This design was run with a modified .lib file in place of the original IHP SG13G2 PDK's. Gate delays, capacitances and power were changed (see the excerpt below), so these are not the results of the original IHP SG13G2. The PDK's .lef, .gds and wire RC files are unchanged.

==> config.mk <==
export PLATFORM = ihp-sg13g2
export DESIGN_NAME = riscv_if_stage_flat
export DESIGN_NICKNAME = d
export VERILOG_FILES = /design/src/rtl/riscv_if_stage_if.sv /design/src/rtl/riscv_if_stage.sv /design/src/flat_wrapper.sv
export SDC_FILE = /design/constraint.sdc
export NUM_CORES = 1
export LEC_CHECK = 0
export BUFFER_PORTS_ARGS = -buffer_cell sg13g2_buf_2
export CAP_MARGIN = 20
export CELL_PAD_IN_SITES_DETAIL_PLACEMENT = 1
export CELL_PAD_IN_SITES_GLOBAL_PLACEMENT = 1
export CORE_ASPECT_RATIO = 0.8
export CORE_MARGIN = 18
export CORE_UTILIZATION = 44
export CTS_BUF_LIST = sg13g2_buf_4 sg13g2_buf_8 sg13g2_buf_16
export DETAILED_ROUTE_END_ITERATION = 16
export LIB_FILES = /design/modified/sg13g2_stdcell_typ_1p20V_25C.lib
export PLACE_DENSITY_LB_ADDON = 0.1
export SLEW_MARGIN = 10
export SYNTH_ARGS = -nofsm -noshare
export SYNTH_HDL_FRONTEND = slang
export SYNTH_SLANG_ARGS = --single-unit
==> constraint.sdc <==
create_clock -name clk -period 3.15 [get_ports clk]
set_input_delay 0.1575 -clock clk [delete_from_list [all_inputs] [get_ports clk]]
set_output_delay 0.1575 -clock clk [all_outputs]
set_load 0.005 [all_outputs]
==> src/rtl/riscv_if_stage_if.sv <==
// riscv_if_stage_if: instruction-memory req/ack bus between the fetch stage and imem
interface riscv_if_stage_if;
  logic        imem_req;
  logic [31:0] imem_addr;
  logic        imem_ack;
  logic [31:0] imem_rdata;
  modport master(output imem_req, imem_addr, input imem_ack, imem_rdata);
  modport slave(input imem_req, imem_addr, output imem_ack, imem_rdata);
endinterface

==> src/rtl/riscv_if_stage.sv <==
// riscv_if_stage: instruction fetch, owns the PC, one registered slot to decode, branch redirect/kill
module riscv_if_stage #(
  parameter logic [31:0] RESET_PC = 32'h0000_0000,
  parameter logic [31:0] NOP_INST = 32'h0000_0013
) (
  input  logic                    clk,
  input  logic                    rst,
  input  logic                    stall_i,
  input  logic                    br_i,
  input  logic [31:0]             br_pc_i,
  riscv_if_stage_if.master        imem,
  output logic                    inst_valid_o,
  output logic [31:0]             inst_o,
  output logic [31:0]             pc_o,
  output logic                    misalign_o
);
  typedef enum logic [1:0] {IDLE, REQ, FULL, KILL} state_t;
  state_t r_state, w_next;
  logic [31:0] r_pc, r_fetch_addr, r_inst, r_pc_o, w_br_pc, w_seq;
  logic r_valid, r_misalign, w_req, w_ack, w_fill, w_keep;
  assign w_br_pc = {br_pc_i[31:2], 2'b00};
  assign w_seq = r_fetch_addr + 32'd4;
  assign w_fill = w_ack && r_state == REQ && !br_i;
  assign w_keep = r_valid && stall_i && !br_i;
  always_ff @(posedge clk or posedge rst)
    if (rst) r_state <= IDLE;
    else r_state <= w_next;
  always_comb begin
    w_next = r_state;
    if (br_i) w_next = (w_req && !w_ack) ? KILL : REQ;
    else w_next = (r_state == IDLE) ? REQ :
                  (r_state == REQ)  ? (w_req ? REQ : FULL) :
                  (r_state == FULL) ? (stall_i ? FULL : REQ) :
                  (w_ack ? REQ : KILL);
  end
  // A new fetch is only raised while the slot is empty or draining, so an ack always has room
  always_comb begin
    w_req = (r_state == REQ && (!r_valid || !stall_i)) || r_state == KILL;
    w_ack = w_req && imem.imem_ack;
    imem.imem_req = w_req;
    imem.imem_addr = {r_fetch_addr[31:2], 2'b00};
  end
  always_ff @(posedge clk or posedge rst)
    if (rst) begin
      r_pc         <= RESET_PC;
      r_fetch_addr <= RESET_PC;
      r_valid      <= 1'b0;
      r_inst       <= NOP_INST;
      r_pc_o       <= RESET_PC;
      r_misalign   <= 1'b0;
    end else begin
      r_misalign   <= br_i && (br_pc_i[1:0] != 2'b00);
      r_pc         <= br_i ? w_br_pc : (w_ack && r_state == REQ) ? w_seq : r_pc;
      r_fetch_addr <= br_i ? ((w_req && !w_ack) ? r_fetch_addr : w_br_pc) :
                      (r_state == IDLE) ? r_pc :
                      !w_ack ? r_fetch_addr :
                      (r_state == REQ) ? w_seq : r_pc;
      r_valid      <= w_fill || w_keep;
      r_inst       <= w_fill ? imem.imem_rdata : w_keep ? r_inst : NOP_INST;
      r_pc_o       <= w_fill ? r_fetch_addr : r_pc_o;
    end
  assign inst_valid_o = r_valid;
  assign inst_o = r_inst;
  assign pc_o = r_pc_o;
  assign misalign_o = r_misalign;
endmodule
==> src/flat_wrapper.sv <==
// flat-port wrapper written by rule: the top's interface ports become plain ports
module riscv_if_stage_flat 
#(
  parameter logic [31:0] RESET_PC = 32'h0000_0000,
  parameter logic [31:0] NOP_INST = 32'h0000_0013
)
  (clk, rst, stall_i, br_i, br_pc_i, inst_valid_o, inst_o, pc_o, misalign_o, imem_imem_req, imem_imem_addr, imem_imem_ack, imem_imem_rdata);
  riscv_if_stage_if imem_i ();
  input  logic clk;
  input  logic rst;
  input  logic stall_i;
  input  logic br_i;
  input  logic [31:0] br_pc_i;
  output logic inst_valid_o;
  output logic [31:0] inst_o;
  output logic [31:0] pc_o;
  output logic misalign_o;
  output wire logic [$bits(imem_i.imem_req)-1:0] imem_imem_req;
  output wire logic [$bits(imem_i.imem_addr)-1:0] imem_imem_addr;
  input wire logic [$bits(imem_i.imem_ack)-1:0] imem_imem_ack;
  input wire logic [$bits(imem_i.imem_rdata)-1:0] imem_imem_rdata;
  assign imem_imem_req = imem_i.imem_req;
  assign imem_imem_addr = imem_i.imem_addr;
  assign imem_i.imem_ack = imem_imem_ack;
  assign imem_i.imem_rdata = imem_imem_rdata;
  riscv_if_stage #(.RESET_PC(RESET_PC), .NOP_INST(NOP_INST)) u_core (.clk(clk), .rst(rst), .stall_i(stall_i), .br_i(br_i), .br_pc_i(br_pc_i), .imem(imem_i), .inst_valid_o(inst_valid_o), .inst_o(inst_o), .pc_o(pc_o), .misalign_o(misalign_o));
endmodule
==> ihp-sg13g2_excerpts/config.mk <==
# Some lines of ihp-sg13g2/config.mk
# The design's config.mk overrides what is set with ?=.
export DONT_USE_CELLS += \
sg13g2_lgcp_1 \
sg13g2_sighold \
sg13g2_slgcp_1 \
sg13g2_dfrbp_2
export IO_PLACER_V ?= Metal2
export IO_PLACER_H ?= Metal3
export CORE_MARGIN ?= 17.5
export PLACE_DENSITY ?= 0.65
export MIN_ROUTING_LAYER    ?= Metal2
export MAX_ROUTING_LAYER    ?= Metal5
==> ihp-sg13g2_excerpts/tech.lef <==
# Some lines of ihp-sg13g2/lef/sg13g2_tech.lef
LAYER Metal2
  TYPE ROUTING ;
  DIRECTION VERTICAL ;
  PITCH 0.48 ;
  WIDTH 0.20 ;
END Metal2
LAYER Metal3
  TYPE ROUTING ;
  DIRECTION HORIZONTAL ;
  PITCH 0.42 ;
  WIDTH 0.20 ;
END Metal3
LAYER Metal4
  TYPE ROUTING ;
  DIRECTION VERTICAL ;
  PITCH 0.48 ;
  WIDTH 0.20 ;
END Metal4
LAYER Metal5
  TYPE ROUTING ;
  DIRECTION HORIZONTAL ;
  PITCH 0.42 ;
  WIDTH 0.20 ;
END Metal5
# Some lines of ihp-sg13g2/lef/sg13g2_stdcell.lef
SITE CoreSite
  CLASS CORE ;
  SIZE 0.48 BY 3.78 ;
END CoreSite
==> ihp-sg13g2_excerpts/setRC.tcl <==
# Some lines of ihp-sg13g2/setRC.tcl
# kohm/um and pF/um, for estimates until the routed wires are extracted.
set_layer_rc -layer Metal2 -resistance 2.53519E-03 -capacitance 1.69121E-04
set_layer_rc -layer Metal3 -resistance 1.54329E-03 -capacitance 1.82832E-04
set_layer_rc -layer Metal4 -resistance 6.31424E-04 -capacitance 1.66454E-04
set_layer_rc -layer Metal5 -resistance 6.84051E-04 -capacitance 8.57431E-05
set_wire_rc -signal -resistance 2.07259E-03 -capacitance 1.73072E-04
set_wire_rc -clock -resistance 2.48603E-03 -capacitance 1.44812E-04
==> ihp-sg13g2_excerpts/modified/cells.lib <==
/* modified .lib (not the original values) */
/* An excerpt, not the whole library; the values are the modified ones that the flow read. It holds,
   for a selection of cell families, the type with the most instances after synthesis of run 1. Some
   cells of the worst setup path after layout of run 1 are included. Some of that path's arcs have
   their delay table, with only the index points near the path's slews and loads. Where several
   tables fit an arc's edges, the slowest sets its delay; tables that set no delay on this path are
   left out. The other tables are samples, cut to their first index points. Everything else is left
   out. */
/* /design/modified/sg13g2_stdcell_typ_1p20V_25C.lib (modified) */
library (sg13g2_stdcell_typ_1p20V_25C) {
  delay_model : table_lookup;
  capacitive_load_unit (1,pf);
  leakage_power_unit : "1pW";
  time_unit : "1ns";
  voltage_unit : "1V";
  nom_voltage : 1.2;
  power_lut_template (POWER_7x7ds1) {
    variable_1 : input_transition_time;
    variable_2 : total_output_net_capacitance;
  }
  lu_table_template (TIMING_DELAY_7x7ds1) {
    variable_1 : input_net_transition;
    variable_2 : total_output_net_capacitance;
  }
  power_lut_template (passive_POWER_7x1ds1) {
    variable_1 : input_transition_time;
  }
  cell (sg13g2_a22oi_1) {
    area : 10.8486;
    cell_leakage_power : 61.1006;
    pin (Y) {
      direction : "output";
      function : "!((A1*A2)+(B1*B2))";
      timing () {
        related_pin : "A1";
        timing_sense : negative_unate;
        timing_type : combinational;
        cell_rise (TIMING_DELAY_7x7ds1) {
          index_1 ("0.0186, 0.0966");
          index_2 ("0.001, 0.0234, 0.039");
          values ( \
            "0.0594828, 0.204105, 0.303315", \
            "0.0902308, 0.240742, 0.340362" \
          );
        }
      }
      internal_power () {
        related_pin : "B2";
        rise_power (POWER_7x7ds1) {
          index_1 ("0.0186, 0.0966, 0.174");
          index_2 ("0.001, 0.0234");
          values ( \
            "0.00149299, 0.00163397", \
            "0.00134021, 0.00150351", \
            "0.00137045, 0.00149232" \
          );
        }
      }
    }
    pin (A1) {
      direction : "input";
      capacitance : 0.00270014;
      rise_capacitance : 0.0026801;
      fall_capacitance : 0.00272019;
    }
    pin (A2) {
      direction : "input";
      capacitance : 0.00269325;
      rise_capacitance : 0.00273794;
      fall_capacitance : 0.00264857;
    }
    pin (B1) {
      direction : "input";
      capacitance : 0.00264295;
      rise_capacitance : 0.00276229;
      fall_capacitance : 0.00252361;
    }
    pin (B2) {
      direction : "input";
      capacitance : 0.00262339;
      rise_capacitance : 0.00267855;
      fall_capacitance : 0.00256824;
    }
  }
  cell (sg13g2_and2_1) {
    area : 9.072;
    cell_leakage_power : 118.345;
    pin (X) {
      direction : "output";
      function : "(A*B)";
    }
    pin (A) {
      direction : "input";
      capacitance : 0.00266969;
      rise_capacitance : 0.00267159;
      fall_capacitance : 0.00266778;
    }
    pin (B) {
      direction : "input";
      capacitance : 0.00266293;
      rise_capacitance : 0.00271897;
      fall_capacitance : 0.00260688;
    }
  }
  cell (sg13g2_and4_1) {
    area : 14.5152;
    pin (X) {
      direction : "output";
      function : "(A*B*C*D)";
      timing () {
        related_pin : "A";
        timing_sense : positive_unate;
        timing_type : combinational;
        cell_rise (TIMING_DELAY_7x7ds1) {
          index_1 ("0.0966, 0.174, 0.3294");
          index_2 ("0.0234, 0.039");
          values ( \
            "0.295637, 0.35477", \
            "0.328763, 0.38829", \
            "0.379595, 0.439422" \
          );
        }
      }
    }
    pin (A) {
      direction : "input";
      capacitance : 0.00248826;
      rise_capacitance : 0.00247422;
      fall_capacitance : 0.0025023;
    }
    pin (B) {
      direction : "input";
      capacitance : 0.00262058;
      rise_capacitance : 0.00265677;
      fall_capacitance : 0.00258438;
    }
    pin (C) {
      direction : "input";
      capacitance : 0.00261575;
      rise_capacitance : 0.00266172;
      fall_capacitance : 0.00256978;
    }
    pin (D) {
      direction : "input";
      capacitance : 0.00262411;
      rise_capacitance : 0.00267999;
      fall_capacitance : 0.00256822;
    }
  }
  cell (sg13g2_buf_1) {
    area : 7.2576;
    cell_leakage_power : 80.5314;
    pin (X) {
      direction : "output";
      function : "A";
      timing () {
        related_pin : "A";
        timing_sense : positive_unate;
        timing_type : combinational;
        cell_rise (TIMING_DELAY_7x7ds1) {
          index_1 ("0.0186, 0.0966, 0.174");
          index_2 ("0.039, 0.0648, 0.108");
          values ( \
            "0.171602, 0.249285, 0.379047", \
            "0.208305, 0.285865, 0.415826", \
            "0.23149, 0.309181, 0.438968" \
          );
        }
      }
    }
    pin (A) {
      direction : "input";
      capacitance : 0.00212759;
      rise_capacitance : 0.00215517;
      fall_capacitance : 0.00210001;
    }
  }
  cell (sg13g2_dfrbpq_1) {
    area : 48.9888;
    cell_leakage_power : 204.206;
    pin (Q) {
      direction : "output";
      function : "IQ";
      timing () {
        related_pin : "CLK";
        timing_sense : non_unate;
        timing_type : rising_edge;
        cell_rise (TIMING_DELAY_7x7ds1) {
          index_1 ("0.0186, 0.0966");
          index_2 ("0.001, 0.0234");
          values ( \
            "0.203206, 0.288023", \
            "0.252048, 0.337613" \
          );
        }
      }
    }
    pin (CLK) {
      direction : "input";
      capacitance : 0.0025758;
      rise_capacitance : 0.0027615;
      fall_capacitance : 0.00235916;
      internal_power () {
        rise_power (passive_POWER_7x1ds1) {
          index_1 ("0.0186, 0.0966, 0.174");
          values ( \
            "0.00629668, 0.00607648, 0.00609153" \
          );
        }
      }
    }
    pin (D) {
      direction : "input";
      capacitance : 0.00132025;
      rise_capacitance : 0.00131086;
      fall_capacitance : 0.00132964;
    }
    pin (RESET_B) {
      direction : "input";
      capacitance : 0.00473059;
      rise_capacitance : 0.00473983;
      fall_capacitance : 0.00472289;
    }
    ff (IQ,IQN) {
      clear : "RESET_B'";
      clocked_on : "CLK";
      next_state : "D";
    }
  }
  cell (sg13g2_inv_1) {
    area : 5.4432;
    cell_leakage_power : 32.1316;
    pin (Y) {
      direction : "output";
      function : "!(A)";
      timing () {
        related_pin : "A";
        timing_sense : negative_unate;
        timing_type : combinational;
        cell_rise (TIMING_DELAY_7x7ds1) {
          index_1 ("0.0186, 0.0966");
          index_2 ("0.001, 0.0234");
          values ( \
            "0.0176856, 0.0730113", \
            "0.0342567, 0.109546" \
          );
        }
      }
    }
    pin (A) {
      direction : "input";
      capacitance : 0.00286745;
      rise_capacitance : 0.0029192;
      fall_capacitance : 0.00281571;
    }
  }
  cell (sg13g2_mux2_1) {
    area : 18.144;
    cell_leakage_power : 120.706;
    pin (X) {
      direction : "output";
      function : "(!S*A0)+(S*A1)";
      timing () {
        related_pin : "A0";
        timing_sense : positive_unate;
        timing_type : combinational;
        cell_rise (TIMING_DELAY_7x7ds1) {
          index_1 ("0.0186, 0.0966, 0.174");
          index_2 ("0.001, 0.0234");
          values ( \
            "0.0699862, 0.132546", \
            "0.101446, 0.1643", \
            "0.122854, 0.1865" \
          );
        }
      }
    }
    pin (A0) {
      direction : "input";
      capacitance : 0.00339227;
      rise_capacitance : 0.00344407;
      fall_capacitance : 0.00334046;
    }
    pin (A1) {
      direction : "input";
      capacitance : 0.00351922;
      rise_capacitance : 0.00357082;
      fall_capacitance : 0.00346763;
    }
    pin (S) {
      direction : "input";
      capacitance : 0.00616138;
      rise_capacitance : 0.00621784;
      fall_capacitance : 0.00610492;
    }
  }
  cell (sg13g2_nand2_1) {
    area : 7.2576;
    cell_leakage_power : 38.1854;
    pin (Y) {
      direction : "output";
      function : "!(A*B)";
    }
    pin (A) {
      direction : "input";
      capacitance : 0.0031168;
      rise_capacitance : 0.00316185;
      fall_capacitance : 0.00307176;
    }
    pin (B) {
      direction : "input";
      capacitance : 0.00321637;
      rise_capacitance : 0.00334371;
      fall_capacitance : 0.00308902;
    }
  }
  cell (sg13g2_nand3_1) {
    area : 9.072;
    pin (Y) {
      direction : "output";
      function : "!(A*B*C)";
      timing () {
        related_pin : "B";
        timing_sense : negative_unate;
        timing_type : combinational;
        cell_fall (TIMING_DELAY_7x7ds1) {
          index_1 ("0.174, 0.3294");
          index_2 ("0.0234, 0.039, 0.0648");
          values ( \
            "0.323356, 0.444136, 0.640337", \
            "0.391829, 0.521987, 0.723753" \
          );
        }
      }
    }
    pin (A) {
      direction : "input";
      capacitance : 0.00311015;
      rise_capacitance : 0.003149;
      fall_capacitance : 0.0030713;
    }
    pin (B) {
      direction : "input";
      capacitance : 0.00325025;
      rise_capacitance : 0.0033641;
      fall_capacitance : 0.0031364;
    }
    pin (C) {
      direction : "input";
      capacitance : 0.0032175;
      rise_capacitance : 0.00334827;
      fall_capacitance : 0.00308674;
    }
  }
  cell (sg13g2_nor2_1) {
    area : 7.2576;
    cell_leakage_power : 38.974;
    pin (Y) {
      direction : "output";
      function : "!(A+B)";
    }
    pin (A) {
      direction : "input";
      capacitance : 0.00279743;
      rise_capacitance : 0.00277121;
      fall_capacitance : 0.00282365;
    }
    pin (B) {
      direction : "input";
      capacitance : 0.00268554;
      rise_capacitance : 0.00275335;
      fall_capacitance : 0.00261771;
    }
  }
  cell (sg13g2_nor4_1) {
    area : 10.8864;
    pin (Y) {
      direction : "output";
      function : "!(A+B+C+D)";
      timing () {
        related_pin : "C";
        timing_sense : negative_unate;
        timing_type : combinational;
        cell_rise (TIMING_DELAY_7x7ds1) {
          index_1 ("0.3294, 0.6408");
          index_2 ("0.001, 0.0234, 0.039");
          values ( \
            "0.168161, 0.47817, 0.669665", \
            "0.202408, 0.569999, 0.772926" \
          );
        }
      }
    }
    pin (A) {
      direction : "input";
      capacitance : 0.00274781;
      rise_capacitance : 0.00271621;
      fall_capacitance : 0.0027794;
    }
    pin (B) {
      direction : "input";
      capacitance : 0.00276276;
      rise_capacitance : 0.00275436;
      fall_capacitance : 0.00277115;
    }
    pin (C) {
      direction : "input";
      capacitance : 0.00273454;
      rise_capacitance : 0.00274728;
      fall_capacitance : 0.0027218;
    }
    pin (D) {
      direction : "input";
      capacitance : 0.00260598;
      rise_capacitance : 0.0026905;
      fall_capacitance : 0.00252147;
    }
  }
  cell (sg13g2_o21ai_1) {
    area : 9.072;
    cell_leakage_power : 73.4512;
    pin (Y) {
      direction : "output";
      function : "!((A1+A2)*B1)";
      timing () {
        related_pin : "A2";
        timing_sense : negative_unate;
        timing_type : combinational;
        cell_fall (TIMING_DELAY_7x7ds1) {
          index_1 ("0.0966, 0.174, 0.3294");
          index_2 ("0.001, 0.0234");
          values ( \
            "0.0556834, 0.150179", \
            "0.0669915, 0.17591", \
            "0.0803686, 0.217346" \
          );
        }
      }
      internal_power () {
        related_pin : "B1";
        rise_power (POWER_7x7ds1) {
          index_1 ("0.0186, 0.0966, 0.174");
          index_2 ("0.001, 0.0234, 0.039");
          values ( \
            "0.00126008, 0.0016422, 0.00163653", \
            "0.00114597, 0.00146658, 0.00149558", \
            "0.00125629, 0.00135895, 0.00146041" \
          );
        }
      }
    }
    pin (A1) {
      direction : "input";
      capacitance : 0.00387728;
      rise_capacitance : 0.00398381;
      fall_capacitance : 0.00377076;
    }
    pin (A2) {
      direction : "input";
      capacitance : 0.00384169;
      rise_capacitance : 0.00405667;
      fall_capacitance : 0.00362671;
    }
    pin (B1) {
      direction : "input";
      capacitance : 0.00369107;
      rise_capacitance : 0.00379456;
      fall_capacitance : 0.00358759;
    }
  }
  cell (sg13g2_or4_1) {
    area : 14.5152;
    cell_leakage_power : 93.0817;
    pin (X) {
      direction : "output";
      function : "(A+B+C+D)";
      timing () {
        related_pin : "A";
        timing_sense : positive_unate;
        timing_type : combinational;
        cell_rise (TIMING_DELAY_7x7ds1) {
          index_1 ("0.0186, 0.0966");
          index_2 ("0.001, 0.0234, 0.039");
          values ( \
            "0.055391, 0.112497, 0.148728", \
            "0.0907166, 0.147697, 0.183941" \
          );
        }
      }
    }
    pin (A) {
      direction : "input";
      capacitance : 0.00227731;
      rise_capacitance : 0.0022889;
      fall_capacitance : 0.00226572;
    }
    pin (B) {
      direction : "input";
      capacitance : 0.00219749;
      rise_capacitance : 0.00222838;
      fall_capacitance : 0.00216661;
    }
    pin (C) {
      direction : "input";
      capacitance : 0.00216866;
      rise_capacitance : 0.00221353;
      fall_capacitance : 0.00212381;
    }
    pin (D) {
      direction : "input";
      capacitance : 0.00209642;
      rise_capacitance : 0.00218818;
      fall_capacitance : 0.00200465;
    }
  }
  cell (sg13g2_tielo) {
    area : 7.2576;
    cell_leakage_power : 29.5025;
    pin (L_LO) {
      direction : "output";
      function : "0";
    }
  }
  cell (sg13g2_xnor2_1) {
    area : 14.5152;
    cell_leakage_power : 161.657;
    pin (Y) {
      direction : "output";
      function : "!(A^B)";
      timing () {
        related_pin : "B";
        timing_sense : positive_unate;
        timing_type : combinational;
        when : "A";
        cell_rise (TIMING_DELAY_7x7ds1) {
          index_1 ("0.174, 0.3294, 0.6408");
          index_2 ("0.001, 0.0234");
          values ( \
            "0.158183, 0.248175", \
            "0.197383, 0.290622", \
            "0.251975, 0.353924" \
          );
        }
      }
    }
    pin (A) {
      direction : "input";
      capacitance : 0.00635262;
      rise_capacitance : 0.00639013;
      fall_capacitance : 0.00631512;
    }
    pin (B) {
      direction : "input";
      capacitance : 0.00574979;
      rise_capacitance : 0.00577386;
      fall_capacitance : 0.00572572;
    }
  }
}
# results with the modified .lib
* The excerpt's cells in the synthesized netlist of run 1
** Instances and area
- dfrbpq_1 :: number 132, area of all instances 6466.5 µm²
- buf_1 :: number 80, area of all instances 580.6 µm²
- o21ai_1 :: number 79, area of all instances 716.7 µm²
- a22oi_1 :: number 64, area of all instances 694.3 µm²
- inv_1 :: number 46, area of all instances 250.4 µm²
- nand2_1 :: number 44, area of all instances 319.3 µm²
- nand3_1 :: number 28, area of all instances 254.0 µm²
- nor2_1 :: number 27, area of all instances 196.0 µm²
- mux2_1 :: number 25, area of all instances 453.6 µm²
- and2_1 :: number 23, area of all instances 208.7 µm²
- xnor2_1 :: number 16, area of all instances 232.2 µm²
- nor4_1 :: number 12, area of all instances 130.6 µm²
- or4_1 :: number 6, area of all instances 87.1 µm²
- and4_1 :: number 2, area of all instances 29.0 µm²
- tielo :: number 1, area of all instances 7.3 µm²
- other types (20) :: number 163, area of all instances 2035.8 µm²
- total :: number 748, area of all instances 12662.1 µm²

* Worst setup path after layout of run 1, arc by arc
Extracted parasitics: loads include the wires, and delays are computed at the effective capacitance, not at the whole load.
** Start of the path
- Path type :: reg-to-reg
- Launch clock arrival :: 0.3895 ns
** Arc by arc
- dfrbpq_1 :: arc CLK->Q, edge in and out rise->rise, wire delay to the input 0.0000 ns, slew at the input 0.0238 ns, fanout 2, load capacitance 0.0076 pF, arc delay 0.2314 ns, arrival at the output 0.6209 ns
- buf_1 :: arc A->X, edge in and out rise->rise, wire delay to the input 0.0001 ns, slew at the input 0.0533 ns, fanout 8, load capacitance 0.0461 pF, arc delay 0.2086 ns, arrival at the output 0.8296 ns
- and4_1 :: arc A->X, edge in and out rise->rise, wire delay to the input 0.0003 ns, slew at the input 0.2079 ns, fanout 5, load capacitance 0.0302 pF, arc delay 0.3657 ns, arrival at the output 1.1956 ns
- nand3_1 :: arc B->Y, edge in and out rise->fall, wire delay to the input 0.0002 ns, slew at the input 0.1832 ns, fanout 5, load capacitance 0.0412 pF, arc delay 0.4652 ns, arrival at the output 1.6610 ns
- nor4_1 :: arc C->Y, edge in and out fall->rise, wire delay to the input 0.0004 ns, slew at the input 0.4535 ns, fanout 2, load capacitance 0.0205 pF, arc delay 0.4721 ns, arrival at the output 2.1335 ns
- xnor2_1 :: arc B->Y, edge in and out rise->rise, wire delay to the input 0.0003 ns, slew at the input 0.4406 ns, fanout 1, load capacitance 0.0060 pF, arc delay 0.2384 ns, arrival at the output 2.3722 ns
- o21ai_1 :: arc A2->Y, edge in and out rise->fall, wire delay to the input 0.0001 ns, slew at the input 0.1822 ns, fanout 1, load capacitance 0.0029 pF, arc delay 0.0771 ns, arrival at the output 2.4494 ns
** At the end point
- Data arrival time :: 2.4494 ns
- Required time :: 3.3839 ns
- Slack :: 0.9345 ns

# results with the modified .lib
==> impl_metrics.prom, run 1 <==
# TYPE chip_impl_metric gauge
chip_impl_info{name="run_status",value="complete, but fails checks"} 1
chip_impl_info{name="failing_checks",value="fanout limit"} 1
chip_impl_metric{name="cts.sink_count",unit=""} 132
chip_impl_metric{name="clk-insertion-delay-late",unit="ns"} 0.39
chip_impl_metric{name="fanout_violations",unit=""} 1
chip_impl_metric{name="ir_worst_vdd",unit="mV"} 5.95
chip_impl_metric{name="timing.reg2reg.worst_path_depth",unit=""} 6
chip_impl_metric{name="post-route-period-util",unit="%"} 70.3
chip_impl_metric{name="detail_route.vias_per_cell",unit=""} 6.32
chip_impl_metric{name="place_ws",unit="ns"} 1.00
chip_impl_metric{name="timing.final.hold_violations",unit=""} 0
chip_impl_metric{name="yosys_warnings",unit=""} 1
chip_impl_metric{name="clock_tree.buffer_depth",unit=""} 3
chip_impl_metric{name="grt_pass1_wl",unit="mm"} 50.7
chip_impl_metric{name="fp.dieH",unit="um"} 188
chip_impl_metric{name="worst-slew-pin-transition",unit="ns"} 0.583
chip_impl_metric{name="portBuffers",unit=""} 165
chip_impl_info{name="critical_path_class",value="reg2reg"} 1
chip_impl_metric{name="relSlewSlack",unit="%"} 76.7
chip_impl_metric{name="gp_congestion",unit=""} 0.511
chip_impl_info{name="crit_path_end_kind",value="flop"} 1
chip_impl_metric{name="design.final.nets",unit=""} 1055
chip_impl_info{name="synth_top_cell_by_area",value="dfrbpq_1"} 1
chip_impl_metric{name="drc",unit=""} 0
chip_impl_info{name="class_of_the_tightest_hold_or_removal_check",value="in2reg"} 1
chip_impl_info{name="cts_root_buffer",value="buf_8"} 1
chip_impl_metric{name="drive_gt1_share",unit="%"} 23.0
chip_impl_metric{name="avgSynthCellArea",unit="sq um"} 16.9
chip_impl_metric{name="areaGrowthSynthToFinish",unit="%"} 25.7
chip_impl_metric{name="max_freq",unit="MHz"} 451
chip_impl_metric{name="max_cap_violations",unit=""} 0
chip_impl_metric{name="floorplan.initialDensity",unit="%"} 45.4
chip_impl_metric{name="global_route.usage.total",unit="%"} 10.3
chip_impl_info{name="yosys.cell_count.top_type",value="dfrbpq_1"} 1
chip_impl_info{name="synth.top_cells.by_count",value="dfrbpq_1, buf_1, o21ai_1, a22oi_1, inv_1"} 1
chip_impl_metric{name="well_tap_count",unit=""} 0
chip_impl_metric{name="dp.final_hpwl",unit="mm"} 25.4
chip_impl_info{name="rsz_0062_raised_after_global_routing",value="false"} 1
chip_impl_metric{name="hold_path_depth",unit=""} 3
chip_impl_metric{name="cts.reportedPaths.clkPinSlew",unit="ns"} 0.02
chip_impl_metric{name="synth.ff_latch_count",unit=""} 132
chip_impl_metric{name="ant_nets",unit=""} 0
chip_impl_metric{name="post-cts-setup-buffers",unit=""} 0
chip_impl_info{name="synth_flop_cell",value="dfrbpq_1"} 1
chip_impl_info{name="min_to",value="u_core.r_pc[6]"} 1
chip_impl_metric{name="final_number_of_max_transition_violations",unit=""} 0
chip_impl_metric{name="power.leakage",unit="nW"} 416
chip_impl_metric{name="finish.instance_area",unit="sq mm"} 0.0159
chip_impl_metric{name="placement.cell_area",unit="sq mm"} 0.0137
chip_impl_metric{name="io_pins",unit=""} 168
chip_impl_info{name="hold_start",value="br_pc_i[6]"} 1
chip_impl_metric{name="power_density_over_the_cells",unit="mW/mm^2"} 258
chip_impl_metric{name="final_cells",unit=""} 988
chip_impl_info{name="rr_endpoint",value="u_core.r_pc[23]"} 1
chip_impl_metric{name="synthesis.instances",unit=""} 748
chip_impl_info{name="tritoncts",value="done"} 1
chip_impl_metric{name="synth_largest_type_area_fraction",unit="%"} 51.1
chip_impl_metric{name="drt-total-wl",unit="mm"} 33.1
chip_impl_metric{name="gr-total-overflow",unit=""} 0
chip_impl_metric{name="setup_viol",unit=""} 0
chip_impl_info{name="crit-reg2reg-launch",value="u_core.r_fetch_addr[3]"} 1
chip_impl_metric{name="worst_clock_skew",unit="ns"} 0.00644
chip_impl_info{name="synth_top_cells_by_area",value="dfrbpq_1, o21ai_1, a22oi_1"} 1
chip_impl_metric{name="worst-endpoint-required",unit="ns"} 3.38
chip_impl_metric{name="route.detailed.wl_per_inst",unit="um"} 33.5
chip_impl_metric{name="drtIter0Drc",unit=""} 382
chip_impl_metric{name="maximum_number_of_pins_on_one_net_before_global_route_repair",unit=""} 17
chip_impl_metric{name="first_global_vias",unit=""} 6800
chip_impl_metric{name="critical_path.max_fanout",unit=""} 8
chip_impl_metric{name="post-route-worst-setup-slack",unit="ns"} 0.934
chip_impl_metric{name="numCtsBuffers",unit=""} 49
chip_impl_metric{name="htreeDepth",unit=""} 5
chip_impl_metric{name="timing.setup.tns",unit="ns"} 0
chip_impl_metric{name="arrival_worst_endpoint",unit="ns"} 2.45
chip_impl_metric{name="finalCriticalPeriod",unit="ns"} 2.22
chip_impl_metric{name="placedCellCount",unit=""} 894
chip_impl_info{name="setup.worst_path.start_class",value="flop"} 1
chip_impl_metric{name="share_of_the_yosys_chip_area_belonging_to_registers",unit="%"} 51.1
chip_impl_metric{name="design.core.area",unit="sq mm"} 0.0279
chip_impl_metric{name="initial_antenna_violation_count",unit=""} 0
chip_impl_metric{name="detail_route.first_pass.iterations",unit=""} 4
chip_impl_metric{name="mappedNetlistArea",unit="sq mm"} 0.0127
chip_impl_metric{name="die_area",unit="sq mm"} 0.0424
chip_impl_metric{name="setup.reg_to_reg.worst_slack",unit="ns"} 0.93
chip_impl_metric{name="fp-row-count",unit=""} 39
chip_impl_metric{name="fp.dieW",unit="um"} 226
chip_impl_metric{name="synth.distinct_cells",unit=""} 35
chip_impl_metric{name="antennaDiodeCount",unit=""} 0
chip_impl_metric{name="dr_total_vias",unit=""} 6245
per-layer routing:
metal   track usage (%)  share of wire (%)  wire (um)  vias up
Metal1                -                  -          -     3175
Metal3             16.3                 44      14500       95
Metal4            0.195                1.7        564        0
Metal2             25.7                 54      18000     2975
Metal5                0                  0          0        -
per-stage QoR:
stage                     utilization [%]  power (mW)  hold slack [ns]
after CTS                            56.8        4.13         0.000217
after detailed placement             49.2        2.51            0.316
after global placement               49.2        2.47            0.318
final                                57.1        4.11           0.0233
after floorplan                         -        2.19            0.245
after global routing                 57.1        4.34         0.000774
power breakdown:
| group | switching, mW | total [mW] | internal, mW |
|---|---|---|---|
| logic | 0.478 | 0.761 | 0.283 |
| clock network | 0.597 | 1.59 | 0.994 |
| registers | 0.198 | 1.75 | 1.56 |
flip-flops by register name, summed over array words and instances (netlist names):
| name | count |
|---|---|
| u_core.r_fetch_addr | 32 |
| u_core.inst_o | 32 |
| u_core.r_state | 2 |
| u_core.misalign_o | 1 |
| u_core.pc_o | 32 |
| u_core.r_pc | 32 |
| u_core.inst_valid_o | 1 |
cell families after synthesis:
| family | Yosys count | synth area share (%) |
|---|---|---|
| XOR/XNOR | 23 | 2.64 |
| multiplexers | 27 | 3.90 |
| buffers and inverters | 162 | 11.1 |
| other | 1 | 0.0573 |
| AND/OR/NAND/NOR | 204 | 15.2 |
| AO/OA/AOI/OAI | 199 | 16.1 |
| flip-flops | 132 | 51.1 |
placed cells by master, fill, tap and decap left out, types with 27 or more instances in the layout:
cell,count
buf_8,33
o21ai_1,79
buf_2,167
nand2_1,44
inv_1,50
buf_1,94
dfrbpq_1,132
nor2_1,27
dlygate4sd3_1,41
nand3_1,28
a21oi_1,32
a22oi_1,64
area by class of cell:
| cell class | count | area, sq um |
|---|---|---|
| timing repair buffer | 302 | 2870 |
| clock inverter | 4 | 21.8 |
| multi-input combinational | 453 | 4790 |
| clock buffer | 49 | 1500 |
| fill | 1781 | 12000 |
| tie | 2 | 14.5 |
| inverter | 46 | 250 |
| sequential | 132 | 6470 |
critical path, cell delays in order (launching register included):
cell      delay, ns
dfrbpq_1       0.23
buf_1          0.21
and4_1         0.37
nand3_1        0.47
nor4_1         0.47
xnor2_1        0.24
o21ai_1        0.08
worst max-delay path by stage:
stage                           startpoint                       to  slack [ns]
CTS                      u_core.r_state[0]  u_core.r_fetch_addr[24]        1.01
detailed placement       u_core.r_state[0]  u_core.r_fetch_addr[24]        1.00
global placement         u_core.r_state[1]          u_core.r_pc[16]        1.16
finish              u_core.r_fetch_addr[3]          u_core.r_pc[23]        0.93
floorplan                              rst         u_core.inst_o[0]        0.81
global route             u_core.r_state[0]  u_core.r_fetch_addr[24]        0.79
what timing repair did:
| item | in CTS | in global routing |
|---|---|---|
| hold buffers | 37 | 4 |
| resized for setup | 0 | 0 |
| endpoints found under the hold margin | 36 | 4 |
No activity file was read; power rests on OpenSTA's default activity.
==> inputs of run 2 (changes only) <==
==> constraint.sdc (replaced) <==
create_clock -name clk -period 2.3 [get_ports clk]
set_input_delay 0.115 -clock clk [delete_from_list [all_inputs] [get_ports clk]]
set_output_delay 0.115 -clock clk [all_outputs]
set_load 0.005 [all_outputs]
# results with the modified .lib
==> run 2 against run 1 <==
The run still ends with fanout limit unresolved. Utilization rose by 1.7 points. Via count rose by 4.9%. Sequential share of layout area fell by 1.2 points. Die area did not move. Clock skew rose by 0.00065 ns. Critical path type unchanged. Highest routed layer unchanged.
==> impl_metrics.prom, run 2 (same netlist as run 1, synthesis figures left out) <==
# TYPE chip_impl_metric gauge
chip_impl_info{name="run_status",value="complete, but fails checks"} 1
chip_impl_info{name="failing_checks",value="fanout limit"} 1
chip_impl_info{name="tritoncts",value="done"} 1
chip_impl_metric{name="grt_pass1_wl",unit="mm"} 53.0
chip_impl_metric{name="finalCriticalPeriod",unit="ns"} 2.00
chip_impl_metric{name="drc",unit=""} 0
chip_impl_metric{name="netSwitchingFraction",unit="%"} 31.3
chip_impl_metric{name="post-cts-setup-buffers",unit=""} 0
chip_impl_metric{name="setup.reg_to_reg.worst_slack",unit="ns"} 0.30
chip_impl_info{name="min_to",value="u_core.r_pc[31]"} 1
chip_impl_metric{name="detail_route.first_pass.iterations",unit=""} 4
chip_impl_metric{name="timing.final.hold_violations",unit=""} 0
chip_impl_metric{name="final_number_of_max_transition_violations",unit=""} 0
chip_impl_metric{name="post-route-period-util",unit="%"} 87.0
chip_impl_metric{name="fp.dieH",unit="um"} 188
chip_impl_metric{name="fp.dieW",unit="um"} 226
chip_impl_metric{name="timing.setup.tns",unit="ns"} 0
chip_impl_metric{name="power.leakage",unit="nW"} 400
chip_impl_info{name="rr_endpoint",value="u_core.r_fetch_addr[20]"} 1
chip_impl_metric{name="drive_gt1_share",unit="%"} 22.7
chip_impl_metric{name="power_density_over_the_cells",unit="mW/mm^2"} 346
chip_impl_metric{name="setup_viol",unit=""} 0
chip_impl_metric{name="drt-total-wl",unit="mm"} 34.7
chip_impl_metric{name="drtIter0Drc",unit=""} 331
chip_impl_metric{name="cts.reportedPaths.clkPinSlew",unit="ns"} 0.03
chip_impl_metric{name="cts_resized",unit=""} 0
chip_impl_metric{name="first_global_vias",unit=""} 7135
chip_impl_metric{name="power.clock.fraction",unit="%"} 38.4
chip_impl_metric{name="die_area",unit="sq mm"} 0.0424
chip_impl_metric{name="detail_route.vias_per_cell",unit=""} 6.36
chip_impl_metric{name="numCtsBuffers",unit=""} 49
chip_impl_info{name="most-common-layout-cells",value="buf_2, dfrbpq_1, buf_1"} 1
chip_impl_metric{name="fillers",unit=""} 1805
chip_impl_metric{name="ant_nets",unit=""} 0
chip_impl_metric{name="worst-endpoint-required",unit="ns"} 2.51
chip_impl_metric{name="pwr-share-seq",unit="%"} 42.1
chip_impl_info{name="rsz_0062_raised_after_global_routing",value="false"} 1
chip_impl_metric{name="antennaDiodeCount",unit=""} 0
chip_impl_metric{name="design.final.nets",unit=""} 1097
chip_impl_metric{name="dp.final_hpwl",unit="mm"} 26.4
chip_impl_metric{name="well_tap_count",unit=""} 0
chip_impl_info{name="crit-reg2reg-launch",value="u_core.r_fetch_addr[4]"} 1
chip_impl_metric{name="max_freq",unit="MHz"} 500
chip_impl_metric{name="fanout_violations",unit=""} 1
chip_impl_metric{name="switching_power",unit="mW"} 1.78
chip_impl_metric{name="global_route.usage.total",unit="%"} 10.8
chip_impl_metric{name="number_of_hold_buffers_added_after_cts",unit=""} 58
chip_impl_metric{name="initial_antenna_violation_count",unit=""} 0
chip_impl_info{name="hold_start",value="br_pc_i[31]"} 1
chip_impl_metric{name="hold_path_depth",unit=""} 3
chip_impl_info{name="setup.worst_path.start_class",value="flop"} 1
chip_impl_metric{name="utilization",unit="%"} 58.8
chip_impl_info{name="class_of_the_tightest_hold_or_removal_check",value="in2reg"} 1
chip_impl_metric{name="portBuffers",unit=""} 165
chip_impl_metric{name="worst-slew-pin-transition",unit="ns"} 0.381
chip_impl_metric{name="critical_path.max_fanout",unit=""} 7
chip_impl_metric{name="gr-total-overflow",unit=""} 0
chip_impl_metric{name="p_comb_share",unit="%"} 19.5
chip_impl_info{name="critical_path_class",value="reg2reg"} 1
chip_impl_metric{name="max_cap_violations",unit=""} 0
chip_impl_metric{name="htreeDepth",unit=""} 5
chip_impl_metric{name="arrival_worst_endpoint",unit="ns"} 2.21
chip_impl_info{name="leading_cell_type_in_the_layout_fill_and_taps_excluded",value="buf_2"} 1
chip_impl_metric{name="internal_power",unit="mW"} 3.90
chip_impl_metric{name="ir_worst_vdd",unit="mV"} 4.61
chip_impl_metric{name="areaGrowthSynthToFinish",unit="%"} 29.4
chip_impl_metric{name="cts.sink_count",unit=""} 132
chip_impl_metric{name="design.core.area",unit="sq mm"} 0.0279
chip_impl_metric{name="fp-row-count",unit=""} 39
chip_impl_metric{name="timing.reg2reg.worst_path_depth",unit=""} 6
chip_impl_info{name="cts_root_buffer",value="buf_8"} 1
chip_impl_metric{name="gp_congestion",unit=""} 0.513
chip_impl_info{name="crit_path_end_kind",value="flop"} 1
chip_impl_metric{name="dr_total_vias",unit=""} 6550
chip_impl_metric{name="relSlewSlack",unit="%"} 84.8
chip_impl_metric{name="clock_tree.buffer_depth",unit=""} 3
chip_impl_metric{name="io_pins",unit=""} 168
chip_impl_metric{name="maximum_number_of_pins_on_one_net_before_global_route_repair",unit=""} 17
chip_impl_metric{name="hold_ws",unit="ns"} 0.0228
chip_impl_metric{name="worst_clock_skew",unit="ns"} 0.00710
chip_impl_metric{name="route.detailed.wl_per_inst",unit="um"} 33.6
chip_impl_metric{name="floorplan.initialDensity",unit="%"} 45.4
chip_impl_metric{name="clk-insertion-delay-late",unit="ns"} 0.39
chip_impl_info{name="setup.worst_path.start",value="u_core.r_fetch_addr[4]"} 1
==> run 2: changes by cell type in the layout (fill, tap and decap cells not counted) <==
cell / delta
buf_1: +18
buf_4: +1
buf_2: +6
dlygate4sd3_1: +17
==> run 2: critical path, stage by stage, from the launching register on <==
cell      delay, ns
dfrbpq_1       0.35
nand4_1        0.34
nor4_2         0.41
buf_1          0.26
nand3_1        0.20
nand3_1        0.12
nand4_1        0.14
==> run 2: power groups by stage <==
stage               logic, mW  registers (mW)  clock network (mW)
floorplan               0.705            2.29                   0
global placement         1.04            2.38                   0
detailed placement       1.07            2.40                   0
CTS                      1.12            2.39                2.20
global route             1.25            2.44                2.31
finish                   1.11            2.39                2.18
==> run 2: stage by stage <==
stage                     cells  instance area (sq um)  power (mW)  setup WS, ns
after global routing       1030                  16400        6.00         0.108
after floorplan             749                  12700        2.99       0.00615
after CTS                  1030                  16400        5.72         0.327
final                      1030                  16400        5.68         0.300
after detailed placement    919                  13900        3.47         0.343
after global placement      919                  13900        3.41         0.410
==> run 2: final cells by class <==
class	instances	area, sq um	share of cell area [%]
Sequential cell	132	6470	39.5
Multi-Input combinational cell	453	4790	29.2
Timing Repair Buffer	344	3340	20.4
Clock buffer	49	1500	9.18
Inverter	46	250	1.53
Clock inverter	4	21.8	0.133
Tie cell	2	14.5	0.0886
==> run 2: worst max path at each step <==
stage	endpoint	slack (ns)	cells after the start
floorplan	u_core.inst_o[0]	0.006	1
global placement	u_core.r_fetch_addr[20]	0.41	6
detailed placement	u_core.r_fetch_addr[20]	0.34	6
CTS	u_core.r_fetch_addr[31]	0.33	5
global route	u_core.r_fetch_addr[20]	0.11	6
finish	u_core.r_fetch_addr[20]	0.30	6
==> run 2: routing by layer <==
| metal | up-vias | track usage [%] | wire, um |
|---|---|---|---|
| Metal5 | - | 0 | 0 |
| Metal4 | 0 | 0.288 | 633 |
| Metal3 | 109 | 17.8 | 15700 |
| Metal2 | 3182 | 26.1 | 18400 |
| Metal1 | 3259 | - | - |
==> inputs of run 3 (changes only) <==
--- a/config.mk
+++ b/config.mk
@@ -9,7 +9,6 @@
 export CAP_MARGIN = 20
 export CELL_PAD_IN_SITES_DETAIL_PLACEMENT = 1
 export CELL_PAD_IN_SITES_GLOBAL_PLACEMENT = 1
-export CORE_ASPECT_RATIO = 0.8
 export CORE_MARGIN = 18
 export CORE_UTILIZATION = 44
 export CTS_BUF_LIST = sg13g2_buf_4 sg13g2_buf_8 sg13g2_buf_16
# results with the modified .lib
==> run 3 against run 2 <==
The run still ends with fanout limit unresolved. Total power is 0.84% lower. Final cell count is 1.4% lower. Die area is 0.18% lower. Largest cell class unchanged.
==> impl_metrics.prom, run 3 (same netlist as run 1, synthesis figures left out) <==
# TYPE chip_impl_metric gauge
chip_impl_metric{name="finalCriticalPeriod",unit="ns"} 1.90
chip_impl_metric{name="antennaDiodeCount",unit=""} 0
chip_impl_metric{name="timing.final.hold_violations",unit=""} 0
chip_impl_metric{name="arrival_worst_endpoint",unit="ns"} 2.10
chip_impl_info{name="crit_path_end_kind",value="flop"} 1
chip_impl_metric{name="critPathMaxStageDelay",unit="ns"} 0.42
chip_impl_metric{name="design.final.nets",unit=""} 1083
chip_impl_metric{name="gp_congestion",unit=""} 0.565
chip_impl_metric{name="die_area",unit="sq mm"} 0.0423
chip_impl_metric{name="drtIter0Drc",unit=""} 346
chip_impl_info{name="class_of_the_tightest_hold_or_removal_check",value="in2reg"} 1
chip_impl_metric{name="max_freq",unit="MHz"} 526
chip_impl_metric{name="drt-total-wl",unit="mm"} 33.3
chip_impl_metric{name="fp-row-count",unit=""} 44
chip_impl_metric{name="routedLengthmetal2",unit="mm"} 17.6
chip_impl_info{name="cts_root_buffer",value="buf_8"} 1
chip_impl_metric{name="initial_antenna_violation_count",unit=""} 0
chip_impl_metric{name="power_density_over_the_cells",unit="mW/mm^2"} 346
chip_impl_metric{name="floorplan.initialDensity",unit="%"} 45.1
chip_impl_metric{name="well_tap_count",unit=""} 0
chip_impl_metric{name="max_cap_violations",unit=""} 0
chip_impl_metric{name="ir_worst_vdd",unit="mV"} 7.21
chip_impl_metric{name="ant_nets",unit=""} 0
chip_impl_metric{name="finish.instance_area",unit="sq mm"} 0.0162
chip_impl_metric{name="detail_route.first_pass.iterations",unit=""} 5
chip_impl_info{name="setup.worst_path.start_class",value="flop"} 1
chip_impl_metric{name="fp.dieW",unit="um"} 206
chip_impl_metric{name="dp.final_hpwl",unit="mm"} 23.7
chip_impl_metric{name="gr-total-overflow",unit=""} 0
chip_impl_info{name="leading_cell_type_in_the_layout_fill_and_taps_excluded",value="buf_2"} 1
chip_impl_metric{name="worst-slew-pin-transition",unit="ns"} 0.433
chip_impl_metric{name="global_route.usage.total",unit="%"} 10.5
chip_impl_metric{name="wl_metal3",unit="mm"} 15.0
chip_impl_metric{name="grt_pass1_wl",unit="mm"} 51.4
chip_impl_metric{name="worst-endpoint-required",unit="ns"} 2.50
chip_impl_metric{name="route.detailed.wl_per_inst",unit="um"} 32.8
chip_impl_metric{name="areaGrowthSynthToFinish",unit="%"} 28.3
chip_impl_metric{name="numCtsBuffers",unit=""} 49
chip_impl_metric{name="drive_gt1_share",unit="%"} 22.6
chip_impl_metric{name="dr_total_vias",unit=""} 6487
chip_impl_metric{name="clock_tree.buffer_depth",unit=""} 3
chip_impl_info{name="critical_path_class",value="reg2reg"} 1
chip_impl_metric{name="setup_viol",unit=""} 0
chip_impl_metric{name="post-cts-setup-buffers",unit=""} 0
chip_impl_metric{name="wl_metal4",unit="um"} 689
chip_impl_info{name="run_status",value="complete, but fails checks"} 1
chip_impl_metric{name="clk-insertion-delay-late",unit="ns"} 0.39
chip_impl_metric{name="fp.dieH",unit="um"} 206
chip_impl_metric{name="placement.cell_area",unit="sq mm"} 0.0138
chip_impl_metric{name="critical_path.max_fanout",unit=""} 6
chip_impl_info{name="most-common-layout-cells",value="buf_2, dfrbpq_1, buf_1"} 1
chip_impl_metric{name="htreeDepth",unit=""} 5
chip_impl_metric{name="cts.reportedPaths.clkPinSlew",unit="ns"} 0.03
chip_impl_metric{name="maximum_number_of_pins_on_one_net_before_global_route_repair",unit=""} 17
chip_impl_info{name="tritoncts",value="done"} 1
chip_impl_metric{name="drc",unit=""} 0
chip_impl_info{name="rsz_0062_raised_after_global_routing",value="false"} 1
chip_impl_metric{name="first_global_vias",unit=""} 7098
chip_impl_metric{name="power.leakage",unit="nW"} 411
chip_impl_metric{name="cts.sink_count",unit=""} 132
chip_impl_metric{name="timing.setup.tns",unit="ns"} 0
chip_impl_info{name="failing_checks",value="fanout limit"} 1
chip_impl_metric{name="worst_clock_skew",unit="ns"} 0.00514
chip_impl_info{name="critPathSlowestCell",value="and4_1"} 1
chip_impl_metric{name="final_number_of_max_transition_violations",unit=""} 0
chip_impl_metric{name="post-route-period-util",unit="%"} 82.6
chip_impl_metric{name="place_ws",unit="ns"} 0.405
chip_impl_info{name="worstPathCellList",value="buf_1 -> and4_1 -> nand2_1 -> nor4_1 -> a21o_1 -> nand4_1"} 1
chip_impl_metric{name="io_pins",unit=""} 168
chip_impl_metric{name="relSlewSlack",unit="%"} 82.7
chip_impl_metric{name="fanout_violations",unit=""} 1
chip_impl_metric{name="design.core.area",unit="sq mm"} 0.0281
chip_impl_metric{name="post-route-worst-setup-slack",unit="ns"} 0.400
chip_impl_metric{name="detail_route.vias_per_cell",unit=""} 6.38
chip_impl_metric{name="portBuffers",unit=""} 165
## run 3: per-stage QoR
stage          hold slack [ns]  util, %  instances  power [mW]
3_5_place_dp             0.273     49.2        908        3.42
3_3_place_gp             0.271     49.2        908        3.38
4_1_cts                0.00681     57.8       1016        5.66
2_1_floorplan            0.203        -        749        2.99
5_1_grt                0.00748     57.8       1016        5.95
6_report                0.0180     57.8       1016        5.63
## run 3: final timing paths
check | startpoint | endpoint | slack, ns | depth (start not counted)
setup / recovery | u_core.r_fetch_addr[12] | u_core.r_fetch_addr[25] | 0.40 | 6
hold / removal | br_pc_i[30] | u_core.r_pc[30] | 0.02 | 3
setup reg to reg | u_core.r_fetch_addr[12] | u_core.r_fetch_addr[25] | 0.40 | 6
hold reg to reg | u_core.pc_o[13] | u_core.pc_o[13] | 0.36 | 2
max in group asynchronous | rst | u_core.r_pc[12] | 1.42 | 5
min in group asynchronous | rst | u_core.r_fetch_addr[2] | 0.27 | 3
## run 3: routing by layer
layer,track usage (%),share of wire [%],vias to the layer above
Metal1,-,-,3227
Metal2,26.3,53,3139
Metal3,16.6,45,119
Metal4,0.264,2.1,2
Metal5,0,0.054,-
## run 3: area by class of cell
type	instances	area, sq um
Clock buffer	49	1500
Fill cell	1808	11900
Sequential cell	132	6470
Inverter	46	250
Multi-Input combinational cell	453	4790
Tie cell	2	14.5
Timing Repair Buffer	330	3200
Clock inverter	4	21.8
## run 3: power breakdown
part,total (mW),switching [mW],internal [mW]
registers,2.38,0.246,2.13
clock network,2.17,0.813,1.36
logic,1.08,0.675,0.404
total,5.63,1.73,3.89
## run 3: timing repair
action | in CTS | in global routing
hold buffers | 55 | 0
hold endpoints to repair | 58 | 0
gates resized for setup | 0 | 0
setup endpoints to repair | 0 | 0
## run 3: critical path, delay by kind of cell (launching register included)
kind,cells,cell delay (ns)
AOI/OAI and AO/OA,1,0.21
buffers and inverters,1,0.17
and+or+nand+nor,4,1.09
DFF,1,0.24
